[src/rtl/core_writeback_arbiter.sv]
// rtl/core_writeback_arbiter.sv - five-unit result buffer and dual write-port scheduler
//
// Purpose: buffers one result per execution unit (0=alu_a, 1=alu_b, 2=branch,
// 3=ldst, 4=mul) and retires up to two per cycle onto register-file write ports
// A and B. Grants rotate from rr_ptr. Writes to the same register keep arrival order.
//
// Ports:
//   clk, rst                   clock, synchronous active-high reset
//   src_valid/src_rd/src_value per-unit result offer (rd 4b, value 32b per unit)
//   src_stall, wb_stall_branch per-unit back-pressure (branch copy separately)
//   wr_a_*, wr_b_*             write ports, combinational from buffer state
//   pending_mask               one-hot OR of rd over all occupied buffers
//   perf_stall_cycles          saturating stall-cycle counter
//
// Optional: define WB_PERF_EN to build the counter; otherwise it is tied to 0.
module core_writeback_arbiter #(
  parameter int RR_INIT = 0,
  parameter int PERF_W  = 32
) (
  input  logic              clk,
  input  logic              rst,
  input  logic [4:0]        src_valid,
  input  logic [19:0]       src_rd,
  input  logic [159:0]      src_value,
  output logic [4:0]        src_stall,
  output logic              wb_stall_branch,
  output logic              wr_a_en,
  output logic [3:0]        wr_a_rd,
  output logic [31:0]       wr_a_value,
  output logic              wr_b_en,
  output logic [3:0]        wr_b_rd,
  output logic [31:0]       wr_b_value,
  output logic [15:0]       pending_mask,
  output logic [PERF_W-1:0] perf_stall_cycles
);
  localparam int N = 5;

  logic [N-1:0] occ;
  logic [3:0]   rd_q  [N];
  logic [31:0]  val_q [N];
  logic [N-1:0] older [N];       // older[i][j]: entry i arrived before entry j
  logic [2:0]   rr_ptr;

  logic [N-1:0] elig;
  logic [N-1:0] gnt;
  logic [N-1:0] cap;
  logic         found_a;
  logic         found_b;
  logic [2:0]   idx_a;
  logic [2:0]   idx_b;
  logic [2:0]   scan_idx;
  logic [3:0]   scan_sum;
  logic [2:0]   last_idx;
  logic [2:0]   rr_next;
  logic [N-1:0] older_next [N];

  // An entry may retire only when no older occupied entry targets the same rd.
  always_comb begin
    for (int i = 0; i < N; i++) begin
      elig[i] = occ[i];
      for (int j = 0; j < N; j++) begin
        if (occ[j] && older[j][i] && (rd_q[j] == rd_q[i])) elig[i] = 1'b0;
      end
    end
  end

  // Rotating scan from rr_ptr: first eligible hit goes to port A, second to B.
  always_comb begin
    found_a  = 1'b0;
    found_b  = 1'b0;
    idx_a    = 3'd0;
    idx_b    = 3'd0;
    scan_sum = 4'd0;
    scan_idx = 3'd0;
    for (int k = 0; k < N; k++) begin
      scan_sum = 4'(rr_ptr) + 4'(k);
      scan_idx = (scan_sum >= 4'd5) ? 3'(scan_sum - 4'd5) : 3'(scan_sum);
      if (elig[scan_idx]) begin
        if (!found_a) begin
          found_a = 1'b1;
          idx_a   = scan_idx;
        end else if (!found_b) begin
          found_b = 1'b1;
          idx_b   = scan_idx;
        end
      end
    end
    gnt = '0;
    if (found_a) gnt[idx_a] = 1'b1;
    if (found_b) gnt[idx_b] = 1'b1;
  end

  assign last_idx = found_b ? idx_b : idx_a;
  assign rr_next  = (last_idx == 3'd4) ? 3'd0 : last_idx + 3'd1;

  // No write may leave the block in a cycle where rst is asserted.
  assign wr_a_en    = found_a & ~rst;
  assign wr_a_rd    = rd_q[idx_a];
  assign wr_a_value = val_q[idx_a];
  assign wr_b_en    = found_b & ~rst;
  assign wr_b_rd    = rd_q[idx_b];
  assign wr_b_value = val_q[idx_b];

  // src_stall also marks entries that survive this edge; cap may refill a
  // buffer that is being granted in the same cycle.
  assign src_stall       = occ & ~gnt;
  assign wb_stall_branch = src_stall[2];
  assign cap             = src_valid & ~src_stall;

  always_comb begin
    pending_mask = '0;
    for (int i = 0; i < N; i++) begin
      if (occ[i]) pending_mask[rd_q[i]] = 1'b1;
    end
  end

  // Age matrix update. A new entry is younger than every survivor, and among
  // same-cycle arrivals the lower unit index is older. Cleared entries lose
  // their row and column.
  always_comb begin
    for (int i = 0; i < N; i++) begin
      older_next[i] = '0;
      for (int j = 0; j < N; j++) begin
        if (i == j) begin
          older_next[i][j] = 1'b0;
        end else if (cap[j]) begin
          older_next[i][j] = src_stall[i] | (cap[i] && (i < j));
        end else if (cap[i]) begin
          older_next[i][j] = 1'b0;
        end else if (gnt[i] || gnt[j]) begin
          older_next[i][j] = 1'b0;
        end else begin
          older_next[i][j] = older[i][j];
        end
      end
    end
  end

  always_ff @(posedge clk) begin
    if (rst) begin
      occ    <= '0;
      rr_ptr <= 3'(RR_INIT);
      for (int i = 0; i < N; i++) older[i] <= '0;
    end else begin
      for (int i = 0; i < N; i++) begin
        older[i] <= older_next[i];
        if (cap[i]) begin
          occ[i]   <= 1'b1;
          rd_q[i]  <= src_rd[4*i +: 4];
          val_q[i] <= src_value[32*i +: 32];
        end else if (gnt[i]) begin
          occ[i] <= 1'b0;
        end
      end
      if (found_a) rr_ptr <= rr_next;
    end
  end

`ifdef WB_PERF_EN
  logic [PERF_W-1:0] perf_q;

  always_ff @(posedge clk) begin
    if (rst) begin
      perf_q <= '0;
    end else if (|src_stall && !(&perf_q)) begin
      perf_q <= perf_q + PERF_W'(1);
    end
  end

  assign perf_stall_cycles = perf_q;
`else
  assign perf_stall_cycles = '0;
`endif

endmodule

[config.mk]
export PLATFORM = asap7
export DESIGN_NAME = core_writeback_arbiter
export DESIGN_NICKNAME = d
export VERILOG_FILES = /design/src/rtl/core_writeback_arbiter.sv
export SDC_FILE = /design/constraint.sdc
export NUM_CORES = 1
export LEC_CHECK = 0
export ABC_CLOCK_PERIOD_IN_PS = 570
export BUFFER_PORTS_ARGS = -buffer_cell BUFx2_ASAP7_75t_R
export CAP_MARGIN = 20
export CORE_UTILIZATION = 39
export CORNER = TC
export DETAILED_ROUTE_END_ITERATION = 6
export GPL_TIMING_DRIVEN = 1
export HOLD_SLACK_MARGIN = 8.0
export PLACE_DENSITY = 0.62
export SYNTH_ARGS = -nofsm -noshare
export SYNTH_HDL_FRONTEND = slang
export SYNTH_SLANG_ARGS = --single-unit
[constraint.sdc]
# times in ps, capacitances in fF
create_clock -name clk -period 570 [get_ports clk]
set_clock_uncertainty 5 [all_clocks]
set_input_delay 85.5 -clock clk [delete_from_list [all_inputs] [get_ports clk]]
set_output_delay 85.5 -clock clk [all_outputs]
set_load 2 [all_outputs]
# Yosys cells after proc, flatten, opt, wreduce, memory -nomap -nowiden
# Memories as Yosys holds them, arrays and structs flattened.
# Index checks and enable logic that the tools add are counted.
classes:
  add_sub_neg: 10
  n_lt_le_gt_ge: 24
  n_mul: 0
  n_mux: 189
  bitwise: 21
  n_div: 0
  shifts: 0
  n_reduce_logical: 67
  n_eq_ne: 21
ops:
  columns: ["cell", "n"]
  rows:
  - ["$mux 1", 138]
  - ["$mux 3", 27]
  - ["$eq 4x4->1", 20]
  - ["$mux 16", 5]
  - ["$or 16x16->16", 4]
  - ["$logic_and 1x1->1", 52]
  - ["$mux 5", 7]
  - ["$lt 3x4->1 const B", 7]
  - ["$lt 4x5->1 const B", 5]
  - ["$demux 1 s4", 5]
  - ["$ge 4x1->1 const B", 5]
  - ["$ge 4x3->1 const B", 4]
  - ["$bmux 1 s3", 5]
  - ["$sub 3x3->3 const B", 5]
  - ["$and 5x5->5", 2]
  - ["$logic_or 1x1->1", 10]
  - ["$not 5->5", 2]
  - ["$reduce_bool 2->1", 5]
  - ["$or 1x1->1", 9]
  - ["$add 3x2->4 const B", 2]
  - ["$demux 1 s3", 2]
  - ["$ge 3x1->1 const B", 2]
  - ["$or 5x5->5", 1]
  - ["$add 3x1->4 const B", 1]
  - ["6 further kinds", 7]
totals:
  ram_bits: 205
  mem_count: 3
  latchBits: 0
  register_bits: 8
  mem_bits_ro: 0
  wordCells: 341
mem_list:
  columns: ["name", "words", "word_bits", "rd", "rd_clocked_by_memory_dff", "wr", "line_no", "source"]
  rows:
  - ["val_q", 5, 32, 2, 0, 5, "40", "logic [31:0] val_q [N];"]
  - ["older", 5, 5, 5, 0, 5, "41", "logic [N-1:0] older [N];"]
  - ["rd_q", 5, 4, 7, 0, 5, "39", "logic [3:0] rd_q [N];"]

# Longest topological paths before layout
# Gate-level depths: netlist of run 1.
# An unclocked memory read counts as a cell.
depth:
  word_depth: 35
  depth_mapped: 17
  ltp_nobuf: 13

# Least setup slack after synthesis of run 1
# No wires, ideal clock.
synth_timing:
  kind: "register -> output"
  from: "memory rd_q[1][3]"
  to: "output port wr_a_rd[0]"
  arrival_time_ps: 550.2
  stages_incl_launch_ff: 17
  slack_ps: -70.7
  required_ps: 479.5
  n_path_buf: 5
  path_cell_list: "DFFHQNx1 -> BUFx6f -> XOR2x2 -> OR5x1 -> AND3x1 -> AND2x2 -> AOI221x1 -> OA211x2 -> BUFx6f -> AO32x2 -> AOI211x1 -> BUFx2 -> NAND2x1 -> BUFx2 -> BUFx2 -> OA222x2 -> AOI21x1"
synth_rtl:
  columns: ["element", "line_no", "source"]
  rows:
  - ["start: declaration", "39", null]
  - ["end: declaration", "28", "output logic [3:0] wr_a_rd,"]

==> parameters.txt, run 1 <==
Parameter                              Value

Run status
  Run status ... complete, but fails checks
  Violated checks ... setup timing

Detailed routing
  DRC violation total after the first TritonRoute iteration ... 517
  Routed M2 length ... 2620 um
  Total iterations of the first detailed-routing run ... 4
  Final routed wirelength across all metal layers ... 7280 um
  M3 WL post-DR ... 3460 um
  Number of DRC violations after detailed routing ... 0
  Routed length on M4 ... 902 um
  WL per Instance ... 3.21 um
  Number of nets with antenna violations after detailed routing ... 0
  Number of vias per cell after detailed routing ... 8.45
  Vias post-DR ... 19200

Synth
  Mean Syn Cell Area ... 0.123 sq um
  Flip-flop and latch count after synthesis ... 208
  Synthesized netlist cell count ... 1661
  Most common cell in the synthesized netlist ... DFFHQNx1
  Dominant register cell in the synthesized netlist ... DFFHQNx1
  Proportion of synthesized flip-flops having asynchronous set or reset ... 0
  Sequential fraction of the synthesis area ... 0.296
  Synthesis Warnings ... 8
  Library cells used by synthesis ... 53
  Post-synthesis instance area ... 205 sq um
  Top post-synthesis cells by count ... DFFHQNx1, AO21x1, AND2x2, BUFx2, INVx1
  Largest area contributor in the synthesized netlist ... DFFHQNx1
  Largest cells by area after synthesis ... DFFHQNx1, AO21x1, AND2x2
  Fraction of synthesized cell area taken by the top area cell type ... 0.296

Setup path
  Worst Path Max Fanout ... 8
  Startpoint class of the critical path ... flop
  Cell Chain, Critical Path ... XOR2x2 -> OR5x1 -> AND5x2 -> NAND2x2 -> AND5x2 -> OA211x2 -> AND2x4 -> AOI221x1 -> BUFx3 -> NAND2x2 -> BUFx6f -> AO21x1 -> OA222x2 -> AOI21x1 -> BUFx3
  Critical path class ... reg2out
  CP max stage delay ... 77 ps
  Arr. time, crit path ... 650 ps
  Library cell contributing the largest single delay on the critical path ... DFFHQNx2
  Worst EP required ... 480 ps
  Capturing element type of the critical path ... output port

Clock network
  CTS root buffer ... BUFx8
  Hold buffer count at cts ... 0
  Clock insertion delay at the later pin of the skew report ... 87 ps
  Clock sinks ... 208
  Buffer levels on the longest clock path ... 3
  TritonCTS Buffers ... 15
  Clock-pin transition on the worst setup and hold timing paths ... 18 ps
  TritonCTS clock tree ... done
  Number of H-tree branching levels ... 1

Floorplan
  Die span in y ... 24.9 um
  Effective utilization at floorplan ... 0.395
  IO Pins ... 315
  Area of the placeable core ... 519 sq um
  Number of cell rows ... 84
  Floorplan die width ... 24.9 um
  DIE AREA ... 621 sq um

Layout
  Fraction of final layout cells sized beyond drive strength 1 ... 0.512
  Count of filler cells inserted in the layout ... 2647
  Flip-flop and latch area ... 60.8 sq um
  Multi-input gate area in the final layout ... 128 sq um
  Antenna Cells ... 0
  Post-layout instance count excluding filler cells ... 2269
  Final-stage net count ... 2281
  Syn-to-layout area delta ... 29.6%

GRT
  Vias in the first global route ... 16600
  Wire length of the first global-routing pass ... 9930 um
  Total congestion overflow after global routing ... 0
  Pin count of the biggest net entering global routing ... 54
  GRT Total Usage ... 0.130

Place
  Placer's final routability congestion estimate ... 0.624
  Placed cell count ... 2159
  DPL Wire Length ... 5150 um
  PortBufs ... 282

Timing
  Worst setup margin ... -171 ps
  Relative slew slack ... 0.356
  Number of max-slew violations in the final report ... 0
  RSZ-0062 raised after global routing ... true
  Crit path time final ... 741 ps
  Final period util ... 1.30
  Maximum frequency from static timing analysis ... 1.35 GHz
  Measured slew at the worst slew-check pin ... 206 ps
  Number of setup violations in the final report ... 286
  Final count of hold timing violations ... 0

Min path
  Path category of the worst min-delay check ... in2reg

Run
  MaxCap Viol Count ... 0
state kept, by name (all words and copies together) (netlist names):
signal and count:
rd_q 20, older 20, rr_ptr 3, occ 5, val_q 160
cells by family (layout without fill, tap and decap cells):
logic type             Yosys count  count (layout)  share of synthesized area
XOR/XNOR                        43              43                     0.0337
AO/OA/AOI/OAI                  527             529                      0.311
other                            1              32                   0.000213
flip-flops                     208             208                      0.296
AND/OR/NAND/NOR                565             565                      0.256
buffers and inverters          317             724                      0.103
worst max-delay path: cells and delay by family, from the launching register on:
| kind | cells | cell delay [ps] |
|---|---|---|
| buffers and inverters | 3 | 89 |
| DFF | 1 | 76 |
| AOI/OAI and AO/OA | 5 | 145 |
| xor gates and xnor gates | 1 | 37 |
| and+or+nand+nor | 6 | 210 |
cell usage in the layout, fill, tap and decap left out, types with 7 or more instances in the layout:
cell      instances
OR3x1            70
INVx1           130
AND2x2          111
DFFHQNx2         10
BUFx12f          23
OR2x2            28
NAND2x2          17
AO21x1          149
OA222x2          73
OA211x2          14
BUFx2           208
AO32x1           38
NOR2x2           12
BUFx3           217
NAND2x1          76
NOR2x1           50
AOI21x1          78
BUFx16f          15
OA33x2            7
OAI22x1          37
XOR2x2           40
DFFHQNx1        198
OR5x1            21
AO33x2            8
AND4x1           44
AND3x1           69
AND2x4           38
BUFx6f          110
TIELOx1          32
AO21x2            9
OA21x2           78
layer usage:
layer	track usage	up-vias
M1	-	6803
M2	0.300	10400
M3	0.260	1708
M4	0.0360	258
M5	0.0339	2
M6	0	0
M7	0	-
cell type report:
class	instances	share of cell area
clock buffer	20	0.0200
clock inverter	4	0.00192
inverter	133	0.0223
multi-input combinational	1137	0.482
sequential	208	0.229
tap	168	0.0184
tie	32	0.00527
timing repair buffer	567	0.221
stage by stage:
step                hold WS (ps)  utilization  worst slack (ps)  cell area, sq um  TNS [ps]
finish                      14.5        0.512              -171               266    -28550
global route                10.1        0.512              -181               266    -31381
CTS                         10.5        0.492              -162               256    -22899
detailed placement          50.7        0.460             -88.8               239    -18460
global placement            50.0        0.460             -83.4               239    -17653
floorplan                   48.3            -             -44.6               209     -3086
repair_timing:
item | CTS | global route
cloned | 17 | 21
pin swaps | 82 | 108
gates resized for setup | 196 | 122
setup buffers | 26 | 28
setup endpoints to repair | 288 | 286
worst paths after layout:
kind / cells after the start / slack, ps / start / endpoint
hold reg to reg: 1 / 49 / val_q[1][14] / val_q[1][14]
setup / recovery: 15 / -171 / rd_q[2][0] / wr_b_value[31]
hold / removal: 2 / 15 / src_value[141] / val_q[4][13]
setup reg to reg: 20 / -101 / rd_q[2][0] / val_q[3][22]
Power of run 1 is not shown: default switching activity piles up to over one toggle a cycle in this logic, so the estimate is an artifact.
==> run 2, diff against run 1 <==
Settings changed: SKIP_LAST_GASP set to 1.
==> run 2 against run 1 <==
Net effect: the flow still finishes with violations (setup timing); maximum frequency increased by 0.46%; count of clock-buffer cells in the layout unchanged; sequential share of layout area rose by 0.51 points.
==> parameters.txt, run 2 (same netlist as run 1, synthesis figures left out) <==
Parameter                              Value

Run
  MaxCap Viol Count ... 0 (unchanged)

Layout
  Top flop regs ... val_q (160), older (20), rd_q (20)
  Most common cell after layout, fill and taps aside ... BUFx2
  Post-layout utilization of the core ... 0.500 (-0.0112)
  Syn-to-layout area delta ... 26.8%
  Fraction of final layout cells sized beyond drive strength 1 ... 0.500 (-0.0112)
  Register name with the most flops ... val_q
  Final-stage net count ... 2264 (-0.75%)
  Most used cells in the layout excluding fill and tap cells ... BUFx2, BUFx3, DFFHQNx1, AO21x1, INVx1
  Count of filler cells inserted in the layout ... 2642 (-0.19%)
  Antenna Cells ... 0 (unchanged)
  Summed area of non-filler cells in the final layout ... 260 sq um (-2.2%)
  Largest register FFs ... 160 (unchanged)

Timing
  Measured slew at the worst slew-check pin ... 206 ps (-0.428 ps)
  Relative slew slack ... 0.357 (+0.00134)
  Number of setup violations in the final report ... 285 (-0.35%)
  Final period util ... 1.29 (-0.00596)
  Worst setup margin ... -167 ps (+3.40 ps)
  Number of max-slew violations in the final report ... 0 (unchanged)
  Crit path time final ... 737 ps (-3.40 ps)
  Final count of hold timing violations ... 0 (unchanged)
  RSZ-0062 raised after global routing ... true
  Maximum frequency from static timing analysis ... 1.36 GHz (+0.46%)
  Total negative slack ... -27835 ps (+715 ps)

Setup path
  Setup slack of the worst register-to-register path ... -102 ps (about the same)
  End of the worst register-to-register path ... val_q[1][21]
  CP max stage delay ... 76 ps (about the same)
  Critical path class ... reg2out
  Worst EP required ... 480 ps (about the same)
  R2R depth ... 20 (unchanged)
  Capturing element type of the critical path ... output port
  Startpoint class of the critical path ... flop
  Worst Path Max Fanout ... 9 (+1)
  Cell Chain, Critical Path ... XOR2x2 -> OR5x1 -> AND5x2 -> NAND2x2 -> AND5x2 -> OA211x2 -> AND2x4 -> AOI221x1 -> BUFx3 -> NAND2x2 -> BUFx6f -> AO21x1 -> OA222x2 -> AOI21x1 -> BUFx2
  Start point of the critical path ... rd_q[2][0]
  Arr. time, crit path ... 647 ps (-3 ps)
  Library cell contributing the largest single delay on the critical path ... DFFHQNx2
  Launch instance of the worst register-to-register path ... occ[2]

Floorplan
  IO Pins ... 315 (unchanged)
  Effective utilization at floorplan ... 0.395 (unchanged)
  DIE AREA ... 621 sq um (unchanged)
  Area of the placeable core ... 519 sq um (unchanged)
  Number of cell rows ... 84 (unchanged)
  Die span in y ... 24.9 um (unchanged)
  Floorplan die width ... 24.9 um (unchanged)

Clock network
  Number of H-tree branching levels ... 1 (unchanged)
  CTS root buffer ... BUFx8
  Clock-pin transition on the worst setup and hold timing paths ... 17 ps (about the same)
  Clock insertion delay at the later pin of the skew report ... 86 ps (about the same)
  Buffer levels on the longest clock path ... 3 (unchanged)
  TritonCTS Buffers ... 15 (unchanged)
  Clock sinks ... 208 (unchanged)
  Hold buffer count at cts ... 0 (unchanged)
  TritonCTS clock tree ... done

Detailed routing
  Final routed wirelength across all metal layers ... 7060 um (-3.0%)
  Number of vias per cell after detailed routing ... 8.37 (-0.97%)
  Number of DRC violations after detailed routing ... 0 (unchanged)
  Total iterations of the first detailed-routing run ... 6 (+2)
  WL per Instance ... 3.13 um (-2.3%)
  DRC violation total after the first TritonRoute iteration ... 506 (-2.1%)
  Number of nets with antenna violations after detailed routing ... 0 (unchanged)
  Vias post-DR ... 18800 (-1.7%)

GRT
  Vias in the first global route ... 16600 (-0.048%)
  Pin count of the biggest net entering global routing ... 54 (unchanged)
  Wire length of the first global-routing pass ... 9920 um (-0.13%)
  GRT Total Usage ... 0.129 (-0.000199)
  Total congestion overflow after global routing ... 0 (unchanged)

Min path
  Endpoint of the worst hold path ... val_q[4][0]
  Hold path cells ... 2 (unchanged)
  Path category of the worst min-delay check ... in2reg
  Source of the worst hold timing path ... src_value[128]

Place
  PortBufs ... 282 (unchanged)
  Placer's final routability congestion estimate ... 0.624 (unchanged)
  Setup WS pre-CTS ... -88.8 ps (unchanged)
  Instance area at placement ... 239 sq um (unchanged)
  DPL Wire Length ... 5150 um (unchanged)

Run status
  Run status ... complete, but fails checks
  Violated checks ... setup timing
## run 2: worst max-delay path by stage
stage                           to
finish              wr_b_value[14]
global route        wr_b_value[31]
CTS                 wr_b_value[23]
detailed placement   wr_a_value[7]
global placement     wr_b_value[7]
floorplan               wr_a_rd[0]
## run 2: cell type report
type	count	area, sq um	share of cell area
well taps	168	4.90	0.0188
flip-flops and latches	208	60.8	0.234
repair buffers	551	54.0	0.208
multi-input cells	1136	127	0.489
clock buffers	20	5.32	0.0205
tie cells	32	1.40	0.00539
clock inverters	4	0.510	0.00196
inverters	133	5.92	0.0228
## run 2: what timing repair did
item	CTS	global route
setup buffers	26	22
setup endpoints to repair	288	286
gates resized for setup	161	92
pin swaps	78	61
cloned	17	11
## run 2: metrics by stage
step                hold slack, ps  cells
floorplan                     48.3   1692
global placement              50.0   2159
detailed placement            50.7   2159
CTS                           10.5   2226
global route                  10.1   2252
finish                        14.4   2252
## run 2: worst max-delay path, delay by kind of cell (launching register included)
kind            cells  cell delay, ps
buf+inv             3              87
flops               1              76
simple gates        6             209
compound gates      5             144
xor+xnor            1              37
## run 2: metal layers
metal	vias to the layer above	routed length (um)	track usage
M5	8	313	0.0344
M4	268	909	0.0354
M3	1650	3290	0.258
M6	6	1	0
M1	6767	-	-
M7	-	10	0
M2	10100	2530	0.301
Power of run 2 is left out for the same reason.
==> run 3, diff against run 2 <==
Settings changed: CORE_ASPECT_RATIO set to 1.5.
==> run 3 against run 2 <==
Net effect: the run still ends with setup timing unresolved; sequential cell count stayed put; final area is 3.0% lower; die area is 0.30% higher; critical path type unchanged; critical endpoint is now wr_b_value[26]; largest cell class unchanged.
==> parameters.txt, run 3 (same netlist as run 1, synthesis figures left out) <==
Parameter                              Value

GRT
  M4 track utilization from global routing ... 0.0288 (-0.00658)
  Pin count of the biggest net entering global routing ... 87 (+61%)
  Wire length of the first global-routing pass ... 9850 um (-0.68%)
  Total congestion overflow after global routing ... 0 (unchanged)
  GRT Total Usage ... 0.127 (-0.00197)
  Vias in the first global route ... 17000 (+2.2%)
  Most utilized layer in the global route result ... M3
  GR Layer Usage M3 ... 0.290 (+0.0321)
  Global-route track usage on M2 ... 0.256 (-0.0446)

Layout
  Antenna Cells ... 0 (unchanged)
  Summed area of non-filler cells in the final layout ... 252 sq um (-3.0%)
  Final-stage net count ... 2234 (-1.3%)
  Post-layout instance count excluding filler cells ... 2259 (+0.31%)
  Most used cells in the layout excluding fill and tap cells ... BUFx2, DFFHQNx1, BUFx3, AO21x1, INVx1
  Top flop regs ... val_q (160), older (20), rd_q (20)
  Fraction of final layout cells sized beyond drive strength 1 ... 0.485 (-0.0158)
  Largest register FFs ... 160 (unchanged)
  Most common cell after layout, fill and taps aside ... BUFx2
  Count of filler cells inserted in the layout ... 2679 (+1.4%)
  Syn-to-layout area delta ... 23.1%
  Register name with the most flops ... val_q

Detailed routing
  WL per Instance ... 3.04 um (-3.1%)
  Number of vias per cell after detailed routing ... 8.12 (-2.9%)
  Total iterations of the first detailed-routing run ... 4 (-2)
  Final routed wirelength across all metal layers ... 6860 um (-2.8%)
  DRC violation total after the first TritonRoute iteration ... 425 (-16%)
  Vias post-DR ... 18300 (-2.6%)
  Number of DRC violations after detailed routing ... 0 (unchanged)
  Number of nets with antenna violations after detailed routing ... 0 (unchanged)

Floorplan
  IO Pins ... 315 (unchanged)
  Die span in y ... 30.1 um (+21%)
  Number of cell rows ... 103 (+23%)
  Effective utilization at floorplan ... 0.394 (about the same)
  Floorplan die width ... 20.7 um (-17%)
  DIE AREA ... 623 sq um (+0.30%)
  Area of the placeable core ... 520 sq um (about the same)

Place
  DPL Wire Length ... 5250 um (+2.0%)
  Instance area at placement ... 240 sq um (+0.59%)
  Placer's final routability congestion estimate ... 0.637 (+2.1%)
  Placed cell count ... 2202 (+2.0%)
  PortBufs ... 282 (unchanged)

Run status
  Violated checks ... setup timing
  Run status ... complete, but fails checks

Setup path
  Worst EP required ... 480 ps (about the same)
  Capturing element type of the critical path ... output port
  Startpoint class of the critical path ... flop
  Worst Path Max Fanout ... 14 (+5)
  Critical path class ... reg2out
  Arr. time, crit path ... 647 ps (about the same)

Clock network
  Hold buffer count at cts ... 0 (unchanged)
  TritonCTS clock tree ... done
  CTS root buffer ... BUFx8
  Buffer levels on the longest clock path ... 3 (unchanged)
  Clock-pin transition on the worst setup and hold timing paths ... 20 ps (+3 ps)
  Number of H-tree branching levels ... 1 (unchanged)
  Clock insertion delay at the later pin of the skew report ... 83 ps (-4 ps)
  Clock sinks ... 208 (unchanged)
  TritonCTS Buffers ... 13 (-2)

Timing
  Number of max-slew violations in the final report ... 0 (unchanged)
  Final count of hold timing violations ... 0 (unchanged)
  Crit path time final ... 738 ps (+0.334 ps)
  Relative slew slack ... 0.280 (-0.0773)
  Measured slew at the worst slew-check pin ... 231 ps (+24.7 ps)
  Final period util ... 1.29 (about the same)
  Worst setup margin ... -168 ps (-0.334 ps)
  Maximum frequency from static timing analysis ... 1.36 GHz (about the same)
  Number of setup violations in the final report ... 284 (-0.35%)
  Smallest hold slack ... 17.4 ps (+2.99 ps)
  RSZ-0062 raised after global routing ... true

Run
  MaxCap Viol Count ... 0 (unchanged)

Min path
  Path category of the worst min-delay check ... in2reg
-- run 3: cell types whose count changed in the layout (fill, tap and decap cells not counted), sizes merged --
cell | previous run | this run
OA211 | 14 | 13
BUF | 571 | 543
INV | 137 | 135
-- run 3: layout make-up --
type | instances | area, sq um | share of cell area
Sequential cell | 208 | 60.7 | 0.241
Tap cell | 206 | 6.01 | 0.0238
Tie cell | 32 | 1.40 | 0.00555
Inverter | 133 | 5.92 | 0.0235
Timing Repair Buffer | 524 | 47.5 | 0.188
Clock buffer | 19 | 5.72 | 0.0227
Clock inverter | 2 | 0.146 | 0.000578
Multi-Input combinational cell | 1135 | 125 | 0.495
-- run 3: critical path: stages (launching register included) --
cell and delay (ps):
DFFHQNx2 76, BUFx3 30, XOR2x2 34, OR5x1 22, NAND3x1 19, NOR2x2 28
AOI221x1 32, OA211x2 55, BUFx3 25, NOR2x1 15, AOI221x1 34, BUFx6f 33
NAND2x2 24, BUFx6f 31, AO21x1 24, OA222x2 36, AOI21x1 10, BUFx2 25
-- run 3: what timing repair did --
| action | in CTS | in global routing |
|---|---|---|
| gates resized for setup | 61 | 9 |
| cloned | 4 | 3 |
| endpoints found under the setup margin | 285 | 285 |
| setup buffers | 28 | 2 |
| pin swaps | 31 | 10 |
-- run 3: per-stage QoR --
stage	util	setup TNS (ps)	setup WS, ps
finish	0.485	-25951	-168
global route	0.485	-29207	-181
CTS	0.484	-23392	-158
detailed placement	0.462	-16133	-83.9
global placement	0.462	-15027	-79.2
floorplan	-	-3086	-44.6
-- run 3: per-layer routing --
layer  routed length, um  up-vias
M6                     0        2
M5                   321        4
M4                   724      266
M1                     -     6702
M2                  2220     9871
M3                  3590     1502
M7                     6        -
-- run 3: path summary, 6_finish.rpt --
check | startpoint | end | slack [ps] | cells past startpoint
min | src_value[129] | val_q[4][1] | 17 | 2
min reg2reg | val_q[1][5] | val_q[1][5] | 50 | 1
max reg2reg | rd_q[1][3] | val_q[2][21] | -96 | 17
max | rd_q[2][2] | wr_b_value[26] | -168 | 17
Power of run 3 is left out for the same reason.
